[config.mk]
export PLATFORM = ihp-sg13g2
export DESIGN_NAME = uart_tx
export DESIGN_NICKNAME = d
export VERILOG_FILES = /design/src/rtl/uart_pkg.sv /design/src/rtl/uart_tx_fifo.sv /design/src/rtl/uart_tx.sv
export SDC_FILE = /design/constraint.sdc
export NUM_CORES = 1
export LEC_CHECK = 0
export ABC_AREA = 1
export BUFFER_PORTS_ARGS = -buffer_cell sg13g2_buf_2
export CORE_ASPECT_RATIO = 1.5
export CORE_UTILIZATION = 54
export DETAILED_ROUTE_END_ITERATION = 6
export PLACE_DENSITY = 0.82
export SLEW_MARGIN = 30
export SYNTH_ARGS = -nofsm -noshare
export SYNTH_HDL_FRONTEND = slang
export SYNTH_SLANG_ARGS = --single-unit
[constraint.sdc]
create_clock -name clock -period 1.4 [get_ports clock]
set_clock_uncertainty 0.2 [all_clocks]
set_input_delay 0.28 -clock clock [delete_from_list [all_inputs] [get_ports clock]]
set_output_delay 0.28 -clock clock [all_outputs]
set_load 0.01 [all_outputs]
[src/rtl/uart_pkg.sv]
// uart_pkg: constants and FSM state encoding shared by the UART transmitter
// and receiver so both ends agree on frame layout.
// Contents: DATA_BITS, START_BIT, STOP_BIT, state_t.
package uart_pkg;

  localparam int   DATA_BITS = 8;
  localparam logic START_BIT = 1'b0;
  localparam logic STOP_BIT  = 1'b1;

  typedef enum logic [1:0] {
    IDLE  = 2'd0,
    START = 2'd1,
    DATA  = 2'd2,
    STOP  = 2'd3
  } state_t;

endpackage

[src/rtl/uart_tx_fifo.sv]
// uart_tx_fifo: byte queue between the host interface and the serialiser.
// Ports: clock, reset (async, active-high), push/wdata (write side),
//        pop/rdata (read side, rdata shows the head), full/empty (registered).
module uart_tx_fifo
  import uart_pkg::*;
#(
  parameter int depth = 4
) (
  input  logic                 clock,
  input  logic                 reset,
  input  logic                 push,
  input  logic                 pop,
  input  logic [DATA_BITS-1:0] wdata,
  output logic [DATA_BITS-1:0] rdata,
  output logic                 full,
  output logic                 empty
);

  localparam int aw = (depth > 1) ? $clog2(depth) : 1;

  // One extra pointer bit distinguishes full from empty when addresses match.
  logic [aw:0]          wptr, rptr, wptr_next, rptr_next;
  logic [DATA_BITS-1:0] mem [0:depth-1];
  logic                 do_push, do_pop;

  // Flags are registered, so a push while full is refused even if a pop
  // frees a slot on the same edge.
  assign do_push   = push && !full;
  assign do_pop    = pop && !empty;
  assign wptr_next = wptr + {{aw{1'b0}}, do_push};
  assign rptr_next = rptr + {{aw{1'b0}}, do_pop};
  assign rdata     = mem[rptr[aw-1:0]];

  always_ff @(posedge clock or posedge reset) begin
    if (reset) begin
      wptr  <= '0;
      rptr  <= '0;
      full  <= 1'b0;
      empty <= 1'b1;
    end else begin
      wptr  <= wptr_next;
      rptr  <= rptr_next;
      full  <= (wptr_next[aw-1:0] == rptr_next[aw-1:0]) &&
               (wptr_next[aw] != rptr_next[aw]);
      empty <= (wptr_next == rptr_next);
    end
  end

  always_ff @(posedge clock) begin
    if (do_push) begin
      mem[wptr[aw-1:0]] <= wdata;
    end
  end

endmodule

[src/rtl/uart_tx.sv]
// uart_tx: queued 8N1 serial transmitter; frames leave back-to-back while bytes wait.
// Ports: clock, reset (async, active-high), txdata/txvalid/txready (byte input
//        handshake), tx (registered serial line, idle high), txbusy (registered).
module uart_tx
  import uart_pkg::*;
#(
  parameter int clockperbit = 10,
  parameter int depth       = 4
) (
  input  logic                 clock,
  input  logic                 reset,
  input  logic [DATA_BITS-1:0] txdata,
  input  logic                 txvalid,
  output logic                 txready,
  output logic                 tx,
  output logic                 txbusy
);

  localparam int             cw       = (clockperbit > 1) ? $clog2(clockperbit) : 1;
  localparam logic [cw-1:0]  reload   = cw'(clockperbit - 1);
  localparam logic [2:0]     last_bit = 3'(DATA_BITS - 1);

  state_t               state;
  logic [cw-1:0]        count;
  logic [2:0]           bitidx;
  logic [DATA_BITS-1:0] shift;
  logic [DATA_BITS-1:0] head;
  logic                 full, empty, pop;

  // Pop exactly on the edges where the FSM loads a new byte: leaving IDLE,
  // or chaining straight from the end of a stop bit into the next start bit.
  assign pop     = !empty && ((state == IDLE) || ((state == STOP) && (count == '0)));
  assign txready = !full;

  uart_tx_fifo #(
    .depth(depth)
  ) fifo (
    .clock(clock),
    .reset(reset),
    .push (txvalid),
    .pop  (pop),
    .wdata(txdata),
    .rdata(head),
    .full (full),
    .empty(empty)
  );

  always_ff @(posedge clock or posedge reset) begin
    if (reset) begin
      state  <= IDLE;
      count  <= '0;
      bitidx <= '0;
      shift  <= '0;
      tx     <= STOP_BIT;
      txbusy <= 1'b0;
    end else begin
      txbusy <= (state != IDLE) || !empty;
      case (state)
        IDLE: begin
          if (!empty) begin
            shift <= head;
            tx    <= START_BIT;
            count <= reload;
            state <= START;
          end
        end
        START: begin
          if (count == '0) begin
            tx     <= shift[0];
            shift  <= shift >> 1;
            count  <= reload;
            bitidx <= '0;
            state  <= DATA;
          end else begin
            count <= count - cw'(1);
          end
        end
        DATA: begin
          if (count == '0) begin
            count <= reload;
            if (bitidx == last_bit) begin
              tx    <= STOP_BIT;
              state <= STOP;
            end else begin
              tx     <= shift[0];
              shift  <= shift >> 1;
              bitidx <= bitidx + 3'd1;
            end
          end else begin
            count <= count - cw'(1);
          end
        end
        STOP: begin
          if (count == '0) begin
            if (!empty) begin
              shift <= head;
              tx    <= START_BIT;
              count <= reload;
              state <= START;
            end else begin
              state <= IDLE;
            end
          end else begin
            count <= count - cw'(1);
          end
        end
        default: state <= IDLE;
      endcase
    end
  end

endmodule

# After elaboration in Yosys (flattened, before gate mapping)

Memory sizes are Yosys's and may differ from the RTL's.
Index checks and enable logic that the tools add are counted.

Add/subtract/negate cells: 4
Eq/ne operators: 13
Muxes and demuxes: 29
Reduce and logical (&&, ||, !) cells: 18

Operators with widths:

| operator              | number |
|---|---|
| $mux W8               | 5 |
| $pmux W8 S4           | 1 |
| $mux W4               | 3 |
| $pmux W4 S3           | 1 |
| $mux W2               | 5 |
| $ne A2 B2 Y1 const B  | 5 |
| $mux W3               | 3 |
| $mux W1               | 8 |
| $pmux W2 S4           | 1 |
| $reduce_and A4 Y1     | 2 |
| $add A3 B1 Y3         | 2 |
| $pmux W3 S2           | 1 |
| $logic_and A1 B1 Y1   | 5 |
| $reduce_and A5 Y1     | 1 |
| $eq A2 B2 Y1 const B  | 2 |
| $logic_not A4 Y1      | 1 |
| $pmux W1 S4           | 1 |
| $reduce_bool A2 Y1    | 2 |
| $sub A4 B1 Y4 const B | 1 |
| $add A3 B1 Y3 const B | 1 |
| $eq A3 B3 Y1          | 1 |
| $eq A3 B3 Y1 const B  | 1 |
| $reduce_and A3 Y1     | 1 |
| $eq A2 B1 Y1 const B  | 1 |
| 7 further kinds       | 9 |

Flip-flop bits (word level): 27
Memory bits (writable): 32
Bits of input ports: 11
Word-level logic and storage cells: 75
Memories kept: 1

Memory list:

| memory   | depth | width | rd ports | clocked after Yosys merged registers in | write ports | RTL line           | text |
|---|---|---|---|---|---|---|---|
| fifo.mem | 4     | 8     | 1        | 0                                       | 1           | uart_tx_fifo.sv:23 | `logic [DATA_BITS-1:0] mem [0:depth-1];` |

# Longest topological paths before layout

Gate-level depths: netlist of the first run.

Word-level depth: 8
Depth in mapped cells: 10
Mapped depth without buffers: 10

# Cells and area by module

A second synthesis of the first run with hierarchy kept.

Cells, all modules: 369
Area total of the unflattened synthesis: 5,495.5 um^2

By module, submodules not included:

| module       | instances | cells each | area each (um^2) |
|---|---|---|---|
| uart_tx_fifo | 1         | 221        | 3,525.1 |
| uart_tx      | 1         | 148        | 1,970.4 |

# Least setup slack after synthesis of the first run

No wires, ideal clock.

Path kind: flip-flop to flip-flop
Start: register state[0]
End: register shift[1]
Arrival time: 975 ps
Data required time: 1,074 ps
Setup slack: 99 ps
Stages on the path, launching flop included: 7
Buffers on the path: 1
Cell sequence: dfrbpq_1 -> xor2_1 -> nor2_2 -> nor3_2 -> buf_8 -> nand2_1 -> o21ai_1

Word-level cells in the longest chain between the ends: 3
Elaborated cells between the ends (all ways): 10
Classes of those cells: 7 x eq/ne; 1 x mux; 2 x reduce/logical

Ends and longest elaborated chain:

| what                                                   | RTL line      | text |
|---|---|---|
| start: declaration                                     | uart_tx.sv:23 | `state_t state;` |
| start signal: assignment                               | uart_tx.sv:50 | `state <= IDLE;` |
| start signal: assignment                               | uart_tx.sv:64 | `state <= START;` |
| start signal: assignment                               | uart_tx.sv:73 | `state <= DATA;` |
| $eq A2 B2 Y1 or $eq A2 B1 Y1 (tied branches)           | uart_tx.sv:58 | `case (state)` |
| $ne A2 B2 Y1 (no line) or $ne A2 B1 Y1 (tied branches) | -             |  |
| $reduce_and A4 Y1 (no line)                            | -             |  |
| end signal: assignment                                 | uart_tx.sv:70 | `shift <= shift >> 1;` |
| end signal: assignment                                 | uart_tx.sv:86 | `shift <= shift >> 1;` |
| end: declaration                                       | uart_tx.sv:26 | `logic [DATA_BITS-1:0] shift;` |

Parallel ways exist; a longest one is shown, timed or not.
A chain may end at the register's enable or synchronous reset.

# Final worst setup path of the first run

Start: register count[1]
End: register fifo.empty

Word-level cells in the longest chain between the ends: 7

Ends and longest elaborated chain:

| what                        | RTL line           | text |
|---|---|---|
| start: declaration          | uart_tx.sv:24      | `logic [cw-1:0] count;` |
| start signal: assignment    | uart_tx.sv:63      | `count <= reload;` |
| start signal: assignment    | uart_tx.sv:71      | `count <= reload;` |
| start signal: assignment    | uart_tx.sv:75      | `count <= count - cw'(1);` |
| $logic_not A4 Y1            | uart_tx.sv:32      | `assign pop = !empty && ((state == IDLE) \|\| ((state == STOP) && (count == '0)));` |
| $logic_and A1 B1 Y1         | uart_tx.sv:32      |  |
| $logic_or A1 B1 Y1          | uart_tx.sv:32      |  |
| $logic_and A1 B1 Y1         | uart_tx.sv:32      |  |
| $logic_and A1 B1 Y1         | uart_tx_fifo.sv:29 | `assign do_pop = pop && !empty;` |
| $add A3 B1 Y3               | uart_tx_fifo.sv:31 | `assign rptr_next = rptr + {{aw{1'b0}}, do_pop};` |
| named net fifo.rptr_next[2] | uart_tx_fifo.sv:22 | `logic [aw:0] wptr, rptr, wptr_next, rptr_next;` |
| $eq A3 B3 Y1                | uart_tx_fifo.sv:45 | `empty <= (wptr_next == rptr_next);` |
| end signal: assignment      | uart_tx_fifo.sv:45 |  |
| end: declaration            | uart_tx_fifo.sv:16 | `output logic empty` |

The timed path passes the listed nets, and every way through them passes these cells.

==> impl_metrics.ini, run 1 <==
[hold_path]
hold_class = flop to flop

[clock_tree]
cts_root_buf = buf_4
clkLatencyLatePin_ps = 330
clkTransAtPathRegs_ps = 30
cts_sinks = 59
clockBufferDepth = 2
cts_buffers = 17
cts_tree = done
h-tree-depth = 4

[finish]
antenna_cells = 0
synthToLayoutAreaGrowth_pct = 21.26
layout_common_cells = o21ai_1 (68), dfrbpq_1 (58), inv_1 (56)
n_fill_cell = 456
final_layout_size_suffix_gt1_frac = 0.1471
mostFrequentLayoutCell = o21ai_1
finalNetCount = 450
design_area_mm2 = 0.006334

[flow_run]
max_cap_violations = 0

[critical_path]
critical_path.top_delay_family = simple AND/OR/NAND/NOR gates
crit_chain = nor2_2 -> nand3_1 -> nand2_2 -> nand3_1 -> nor2_2 -> nand2b_2 -> nand2_2 -> nand2_2 -> nand2_2 -> nand2_2
crit_slowest_cell = dfrbpq_2
crit_fanout = 6
critPathKind = flop to flop
max_stage_delay_ps = 190
end_kind = flop
worstPathRequired_ps = 1410
crit_top_cell = nand2_2
cp-start-kind = flop
cp.arrival_ps = 1340
critical_path_buf_inv_count = 0

[power]
switchingPower_mw = 1.075
intPower_mw = 4.083
total_power_mw = 5.158
p_leak_nw = 225.3
power_density_mw_per_mm2 = 814.3
swShare = 0.2083
p_comb_frac = 0.142
p_clk_frac = 0.260
ir_drop_v = 0.009175
seqPwrFrac = 0.598

[die]
die-area_mm2 = 0.01793
well_tap_count = 0
die_x_um = 115.3
initial_core_util = 0.5595
core-area_mm2 = 0.009337
row_count = 31
ios = 14
die_h_um = 155.5

[route]
maxUsedRoutingLayer = Metal5
routed_wl_um = 8053
drc = 0
viasPerCell = 5.452
wl_metal4_um = 302
routed-via-count = 2410
wl_metal2_um = 4880
firstDrtPassIters = 4
drt-initial-drc-count = 162
metal3_length_um = 2863
wl_per_cell_um = 18.22
postRouteAntennaNets = 0

[synthesis]
synth.distinct_cells = 24
syn_area_mm2 = 0.005224
ys_seq_elements = 59
yosysWarnings = 1
seq_area_frac_synth = 0.5533
synthCells = 342
avgSynthCellArea_um2 = 15.27

[placed_design]
gp_congestion = 0.4557
numPortBuffers = 13
placedInstanceArea_mm2 = 0.005723
dpl.hpwl_um = 6009

[timing]
finalSetupViolations = 0
fmax_mhz = 756.0
drv_fanout = 1
drv_slew = 0
tightest_slew_ps = 191.2
max_slew_margin = 0.9238
final.min_clock_period_ps = 1323
fin_tns_setup_ps = 0
hold_viol_final = 0
fin_crit_sh = 0.9449

[global_route]
grt_max_degree = 17
grt_pass1_vias = 2346
gr-total-overflow = 0
antenna_found_initial = 0
track_usage = 0.06736
grt_pass1_wl_um = 13370

[status]
violations = max-fanout violations
outcome = finished, violations left
area by class of cell:
| type | count | area, um^2 | area share |
|---|---|---|---|
| sequential | 59 | 2892 | 0.4566 |
| multi-input combinational | 215 | 1909 | 0.3013 |
| timing repair buffer | 61 | 589.7 | 0.09310 |
| clock buffer | 17 | 391.9 | 0.06187 |
| inverter | 53 | 292.1 | 0.04612 |
| tie | 32 | 232.2 | 0.03667 |
| clock inverter | 5 | 27.22 | 0.004297 |
sequential cells by signal, summed over array words and instances (netlist names):
signal,cells
fifo.full,1
fifo.empty,1
count,4
tx,1
state,2
txbusy,1
shift,8
fifo.wptr,3
fifo.rptr,3
bitidx,3
fifo.mem,32
worst min-delay path, cell delays in order, from the launching register on:
cell and delay [ps]:
dfrbpq_1 180, nand2_1 40, o21ai_1 40
worst paths after layout:
check / startpoint / slack [ps] / end / cells after the start
worst min register to register: fifo.mem[0][1]$_DFFE_PP_ / 90 / fifo.mem[0][1]$_DFFE_PP_ / 2
max in group asynchronous: reset / 680 / bitidx[1]$_DFFE_PP0P_ / 3
worst max register to register: count[1]$_DFF_PP0_ / 80 / fifo.empty$_DFF_PP1_ / 10
worst max-delay path: count[1]$_DFF_PP0_ / 80 / fifo.empty$_DFF_PP1_ / 10
worst min-delay path: fifo.mem[0][1]$_DFFE_PP_ / 90 / fifo.mem[0][1]$_DFFE_PP_ / 2
min in group asynchronous: reset / 110 / fifo.empty$_DFF_PP1_ / 2
synthesized netlist by cell type, drive strengths merged:
cell    count  area (um^2)
nand2b      3        32.66
dfrbpq     59         2890
nand4       2        21.77
xnor2       2        29.03
buf        14        137.9
nor3        5        52.62
nand2      61        468.1
a21oi      27        244.9
xor2        1        14.52
o21ai      68        616.9
tiehi       1        7.258
nand3      21        190.5
nor2b       2        18.14
a221oi      1        14.52
nor2       21        174.2
inv        53        292.1
mux2        1        18.14
what timing repair did:
action | CTS | global route
hold endpoints to repair | 30 | 0
resized for setup | 0 | 5
endpoints found under the setup margin | 0 | 12
hold buffers | 8 | 0
setup buffers | 0 | 6
kinds of logic (layout without fill, tap and decap cells):
kind of cell           count (synthesis)  after routing  share of synthesized area
AO/OA/AOI/OAI                         96             96                     0.1678
XOR/XNOR                               3              3                   0.008336
buffers and inverters                 67            136                    0.08232
flip-flops                            59             59                     0.5533
multiplexers                           1              1                   0.003473
other                                  1             32                   0.001389
AND/OR/NAND/NOR                      115            115                     0.1834
power by group through the flow:
stage               logic [mW]  clock network (mW)  registers [mW]
global placement         0.677                   0            3.09
floorplan                0.531                   0            3.05
global route             0.836                1.44            3.12
finish                   0.732                1.34            3.08
CTS                      0.731                1.37            3.09
detailed placement       0.709                   0            3.10
layer usage:
| layer | vias up | track usage |
|---|---|---|
| Metal3 | 57 | 0.08859 |
| Metal2 | 1026 | 0.1969 |
| Metal1 | 1324 | - |
| Metal5 | - | 0 |
| Metal4 | 3 | 0 |
through the flow:
step | utilization | hold WS (ps) | std cells | setup slack (ps)
2_1_floorplan | - | 67.34 | 373 | 98.68
3_3_place_gp | 0.6129 | 77.67 | 406 | 76.90
3_5_place_dp | 0.6129 | 81.96 | 406 | 31.02
4_1_cts | 0.6718 | 92.19 | 436 | 35.47
5_1_grt | 0.6784 | 98.53 | 442 | -10.02
6_report | 0.6784 | 90.08 | 442 | 77.18
Note: power is estimated with default switching activity, not from simulation.
==> run 2: changes to the inputs <==
- PLACE_DENSITY: 0.82 -> not set
- PLACE_DENSITY_LB_ADDON: not set -> 0.15
==> run 2 against run 1 <==
Compared with the run above: the run still ends with max-fanout violations unresolved; clock power hardly changed; maximum frequency is 1.2% lower; largest cell class unchanged; global-route usage up 0.35 points; largest power group unchanged; critical path depth down 2; non-clock buffer count increased by 5; sequential share of layout area shrank 0.31 points.
==> impl_metrics.ini, run 2 (synthesized netlist as in run 1, its figures left out) <==
[flow_run]
max_cap_violations = 0

[die]
ios = 14
core-area_mm2 = 0.009337
die_x_um = 115.3
well_tap_count = 0
row_count = 31
initial_core_util = 0.5595
die_h_um = 155.5
die-area_mm2 = 0.01793

[finish]
finalNetCount = 455
ff_latch_area_mm2 = 0.002894
layout_common_cells = o21ai_1 (68), dfrbpq_1 (57), inv_1 (56)
design_area_mm2 = 0.006381
final_core_utilization = 0.6834
largest_reg_flops = 32
layout.cells.non_filler = 447
mostFrequentLayoutCell = o21ai_1
multi_input_area_mm2 = 0.001907
final_layout_size_suffix_gt1_frac = 0.1432
n_fill_cell = 437
synthToLayoutAreaGrowth_pct = 22.16
antenna_cells = 0

[timing]
worst_slack_ps = 61.41
fin_crit_sh = 0.9561
fin_tns_setup_ps = 0
tightest_slew_ps = 229.1
grt_setup_unrepaired = yes
final.min_clock_period_ps = 1339
max_slew_margin = 0.9086
fmax_mhz = 747.1
finalSetupViolations = 0
hold_viol_final = 0
drv_slew = 0
drv_fanout = 1

[global_route]
antenna_found_initial = 0
track_usage = 0.07089
grt_max_degree = 17
grt_pass1_vias = 2516
gr-total-overflow = 0
grt_pass1_wl_um = 14070

[placed_design]
placed_cells = 412
placedInstanceArea_mm2 = 0.005770
gp_congestion = 0.4536
numPortBuffers = 13
place_ws_ps = 20.71
dpl.hpwl_um = 6208

[route]
postRouteAntennaNets = 0
drt-initial-drc-count = 186
viasPerCell = 5.546
wl_per_cell_um = 18.77
routed-via-count = 2479
firstDrtPassIters = 4
routed_wl_um = 8390
drc = 0

[clock_tree]
clkLatencyLatePin_ps = 330
cts_buffers = 17
clockBufferDepth = 2
cts_tree = done
cts_root_buf = buf_4
cts_sinks = 59
h-tree-depth = 4
clkTransAtPathRegs_ps = 30

[power]
ir_drop_v = 0.008429
p_leak_nw = 226.9
power_density_mw_per_mm2 = 810.5

[critical_path]
cp.arrival_ps = 1350
end_kind = flop
worstPathRequired_ps = 1410
crit_fanout = 5
cp-start-kind = flop
critPathKind = flop to flop

[hold_path]
hold_class = primary input to flop

[status]
outcome = finished, violations left
violations = max-fanout violations
## run 2: area by class of cell
| class | instances | share of cell area |
|---|---|---|
| flip-flops and latches | 59 | 0.4535 |
| inverters | 53 | 0.04578 |
| tie cells | 32 | 0.03639 |
| clock buffers | 17 | 0.06142 |
| multi-input cells | 215 | 0.2988 |
| clock inverters | 5 | 0.004265 |
| repair buffers | 66 | 0.09980 |
## run 2: stage by stage
step                hold slack [ps]  power [mW]
floorplan                     67.34       3.577
global placement              78.02       3.795
detailed placement            82.00       3.824
CTS                           63.27       5.208
global route                  56.76       5.426
finish                        72.73       5.172
## run 2: path summary, 6_finish.rpt
| check | from | end | cells past startpoint | slack [ps] |
|---|---|---|---|---|
| setup / recovery | state[1]$_DFFE_PP0P_ | fifo.empty$_DFF_PP1_ | 8 | 60 |
| hold reg to reg | fifo.mem[1][1]$_DFFE_PP_ | fifo.mem[1][1]$_DFFE_PP_ | 2 | 90 |
| min in group asynchronous | reset | state[1]$_DFFE_PP0P_ | 2 | 80 |
| hold / removal | txvalid | fifo.wptr[0]$_DFF_PP0_ | 5 | 70 |
| max in group asynchronous | reset | fifo.rptr[1]$_DFF_PP0_ | 3 | 620 |
| setup reg to reg | state[1]$_DFFE_PP0P_ | fifo.empty$_DFF_PP1_ | 8 | 60 |
## run 2: report_power, final
group / total, mW / internal (mW) / switching [mW]
clock network: 1.35 / 0.870 / 0.480
logic: 0.750 / 0.311 / 0.438
registers: 3.07 / 2.91 / 0.160
total: 5.17 / 4.09 / 1.08
## run 2: timing repair
action | 4_1_cts | 5_1_grt
resized for setup | 0 | 7
endpoints found under the hold margin | 26 | 0
setup buffers | 0 | 5
endpoints found under the setup margin | 0 | 11
hold buffers | 8 | 0
## run 2: metal layers
metal	vias to the layer above	wire length, um	global-route usage
Metal1	1333	-	-
Metal2	1089	4797	0.2026
Metal3	57	3228	0.09600
Metal4	0	364	0.0008082
Metal5	-	0	0
## run 2: critical path, cell delays in order, from the launching register on
cell,delay (ps)
dfrbpq_2,200
xor2_1,150
nor2_2,150
buf_1,100
nand4_1,140
nand3_1,90
nand2_1,60
nor2b_1,80
nand2_2,50
==> run 3: changes to the inputs <==
- CORE_MARGIN: not set -> 20
==> run 3 against run 2 <==
Compared with the run above: die area up 7.7%; critical endpoint is now fifo.full$_DFF_PP0_; cell count shrank 0.67%; global-route usage fell by 0.55 points; the flow still finishes with violations (max-fanout violations); critical path type unchanged; largest power group unchanged.
==> impl_metrics.ini, run 3 (synthesized netlist as in run 1, its figures left out) <==
[die]
row_count = 31
die_x_um = 120.3
die_h_um = 160.5
well_tap_count = 0
ios = 14
die-area_mm2 = 0.01930
core-area_mm2 = 0.009337
initial_core_util = 0.5595

[route]
routed_wl_um = 8449
routed-via-count = 2508
wl_metal4_um = 355
postRouteAntennaNets = 0
firstDrtPassIters = 4
viasPerCell = 5.649
drt-initial-drc-count = 151
wl_metal2_um = 5014
wl_per_cell_um = 19.03
drc = 0
metal3_length_um = 3078

[timing]
whs_ps = 80.26
final.min_clock_period_ps = 1336
drv_fanout = 1
fin_crit_sh = 0.9545
max_slew_margin = 0.9164
fin_tns_setup_ps = 0
fmax_mhz = 748.4
finalSetupViolations = 0
hold_viol_final = 0
drv_slew = 0
tightest_slew_ps = 209.6

[power]
ir_drop_v = 0.008359
power_density_mw_per_mm2 = 810.8
total_power_mw = 5.178
p_leak_nw = 221.5

[critical_path]
crit_chain = xor2_1 -> nor2_2 -> buf_1 -> nand4_1 -> nand3_1 -> nand3_1 -> nor2_2
cp-start-kind = flop
critical_path.top_delay_family = simple AND/OR/NAND/NOR gates
end_kind = flop
crit_slowest_cell = dfrbpq_1
crit_fanout = 5
cp.arrival_ps = 1350
max_stage_delay_ps = 210
worstPathRequired_ps = 1410
critical_path_buf_inv_count = 1
critPathKind = flop to flop

[global_route]
grt_pass1_vias = 2376
grt_pass1_wl_um = 13690
gr-total-overflow = 0
track_usage = 0.06539
grt_max_degree = 17
antenna_found_initial = 0

[finish]
synthToLayoutAreaGrowth_pct = 22.26
antenna_cells = 0
final_layout_size_suffix_gt1_frac = 0.1351
largest_reg_flops = 32
n_fill_cell = 466
layout_common_cells = o21ai_1 (68), dfrbpq_1 (59), inv_1 (56)
finalNetCount = 452
mostFrequentLayoutCell = o21ai_1
layout.cells.non_filler = 444

[status]
outcome = finished, violations left
violations = max-fanout violations

[clock_tree]
cts_buffers = 17
cts_tree = done
clockBufferDepth = 2
clkLatencyLatePin_ps = 330
cts_root_buf = buf_4
clkTransAtPathRegs_ps = 30
h-tree-depth = 4
cts_sinks = 59

[placed_design]
gp_congestion = 0.4714
numPortBuffers = 13
placed_cells = 411
dpl.hpwl_um = 6441

[flow_run]
max_cap_violations = 0

[hold_path]
hold_class = primary input to async pin
-- run 3: worst register-to-register path: stages, from the launching register on --
cell and delay, ps:
dfrbpq_1 210, xor2_1 150, nor2_2 150, buf_1 100, nand4_1 130, nand3_1 90
nand3_1 120, nor2_2 70
-- run 3: where the power goes --
group | internal (mW) | total (mW) | switching, mW
Sequential | 2.91 | 3.07 | 0.161
Clock | 0.870 | 1.35 | 0.477
Combinational | 0.319 | 0.759 | 0.440
-- run 3: final timing paths --
check / from / cells after the start / to / slack (ps)
worst max-delay path: state[0]$_DFFE_PP0P_ / 7 / fifo.full$_DFF_PP0_ / 60
worst min-delay path: reset / 2 / count[2]$_DFF_PP0_ / 80
min in group clock: fifo.mem[0][3]$_DFFE_PP_ / 2 / fifo.mem[0][3]$_DFFE_PP_ / 90
max in group asynchronous: reset / 3 / fifo.rptr[2]$_DFF_PP0_ / 660
worst min register to register: fifo.mem[0][3]$_DFFE_PP_ / 2 / fifo.mem[0][3]$_DFFE_PP_ / 90
worst max register to register: state[0]$_DFFE_PP0P_ / 7 / fifo.full$_DFF_PP0_ / 60
-- run 3: timing repair --
item | in CTS | in global routing
setup endpoints to repair | 0 | 9
hold endpoints to repair | 31 | 0
setup buffers | 0 | 3
resized for setup | 0 | 3
hold buffers | 8 | 0
-- run 3: per-layer routing --
layer	track usage	vias up	part of all wire
Metal4	0	2	0.042
Metal2	0.1816	1104	0.59
Metal3	0.09017	80	0.36
Metal1	-	1322	-
Metal5	0	-	0
-- run 3: cell type report --
type	instances	area, um^2	share of cell area
Tie cell	32	232.2	0.03636
Timing Repair Buffer	63	649.6	0.1017
Multi-Input combinational cell	215	1903	0.2980
Clock buffer	17	391.9	0.06136
Clock inverter	5	27.22	0.004261
Sequential cell	59	2890	0.4526
Inverter	53	292.1	0.04574
-- run 3: per-stage QoR --
stage,setup slack [ps],area (um^2),utilization
3_5_place_dp,24.46,5799,0.6211
5_1_grt,-41.17,6387,0.6840
3_3_place_gp,82.73,5799,0.6211
4_1_cts,46.90,6349,0.6799
6_report,63.75,6387,0.6840
2_1_floorplan,98.68,5449,-
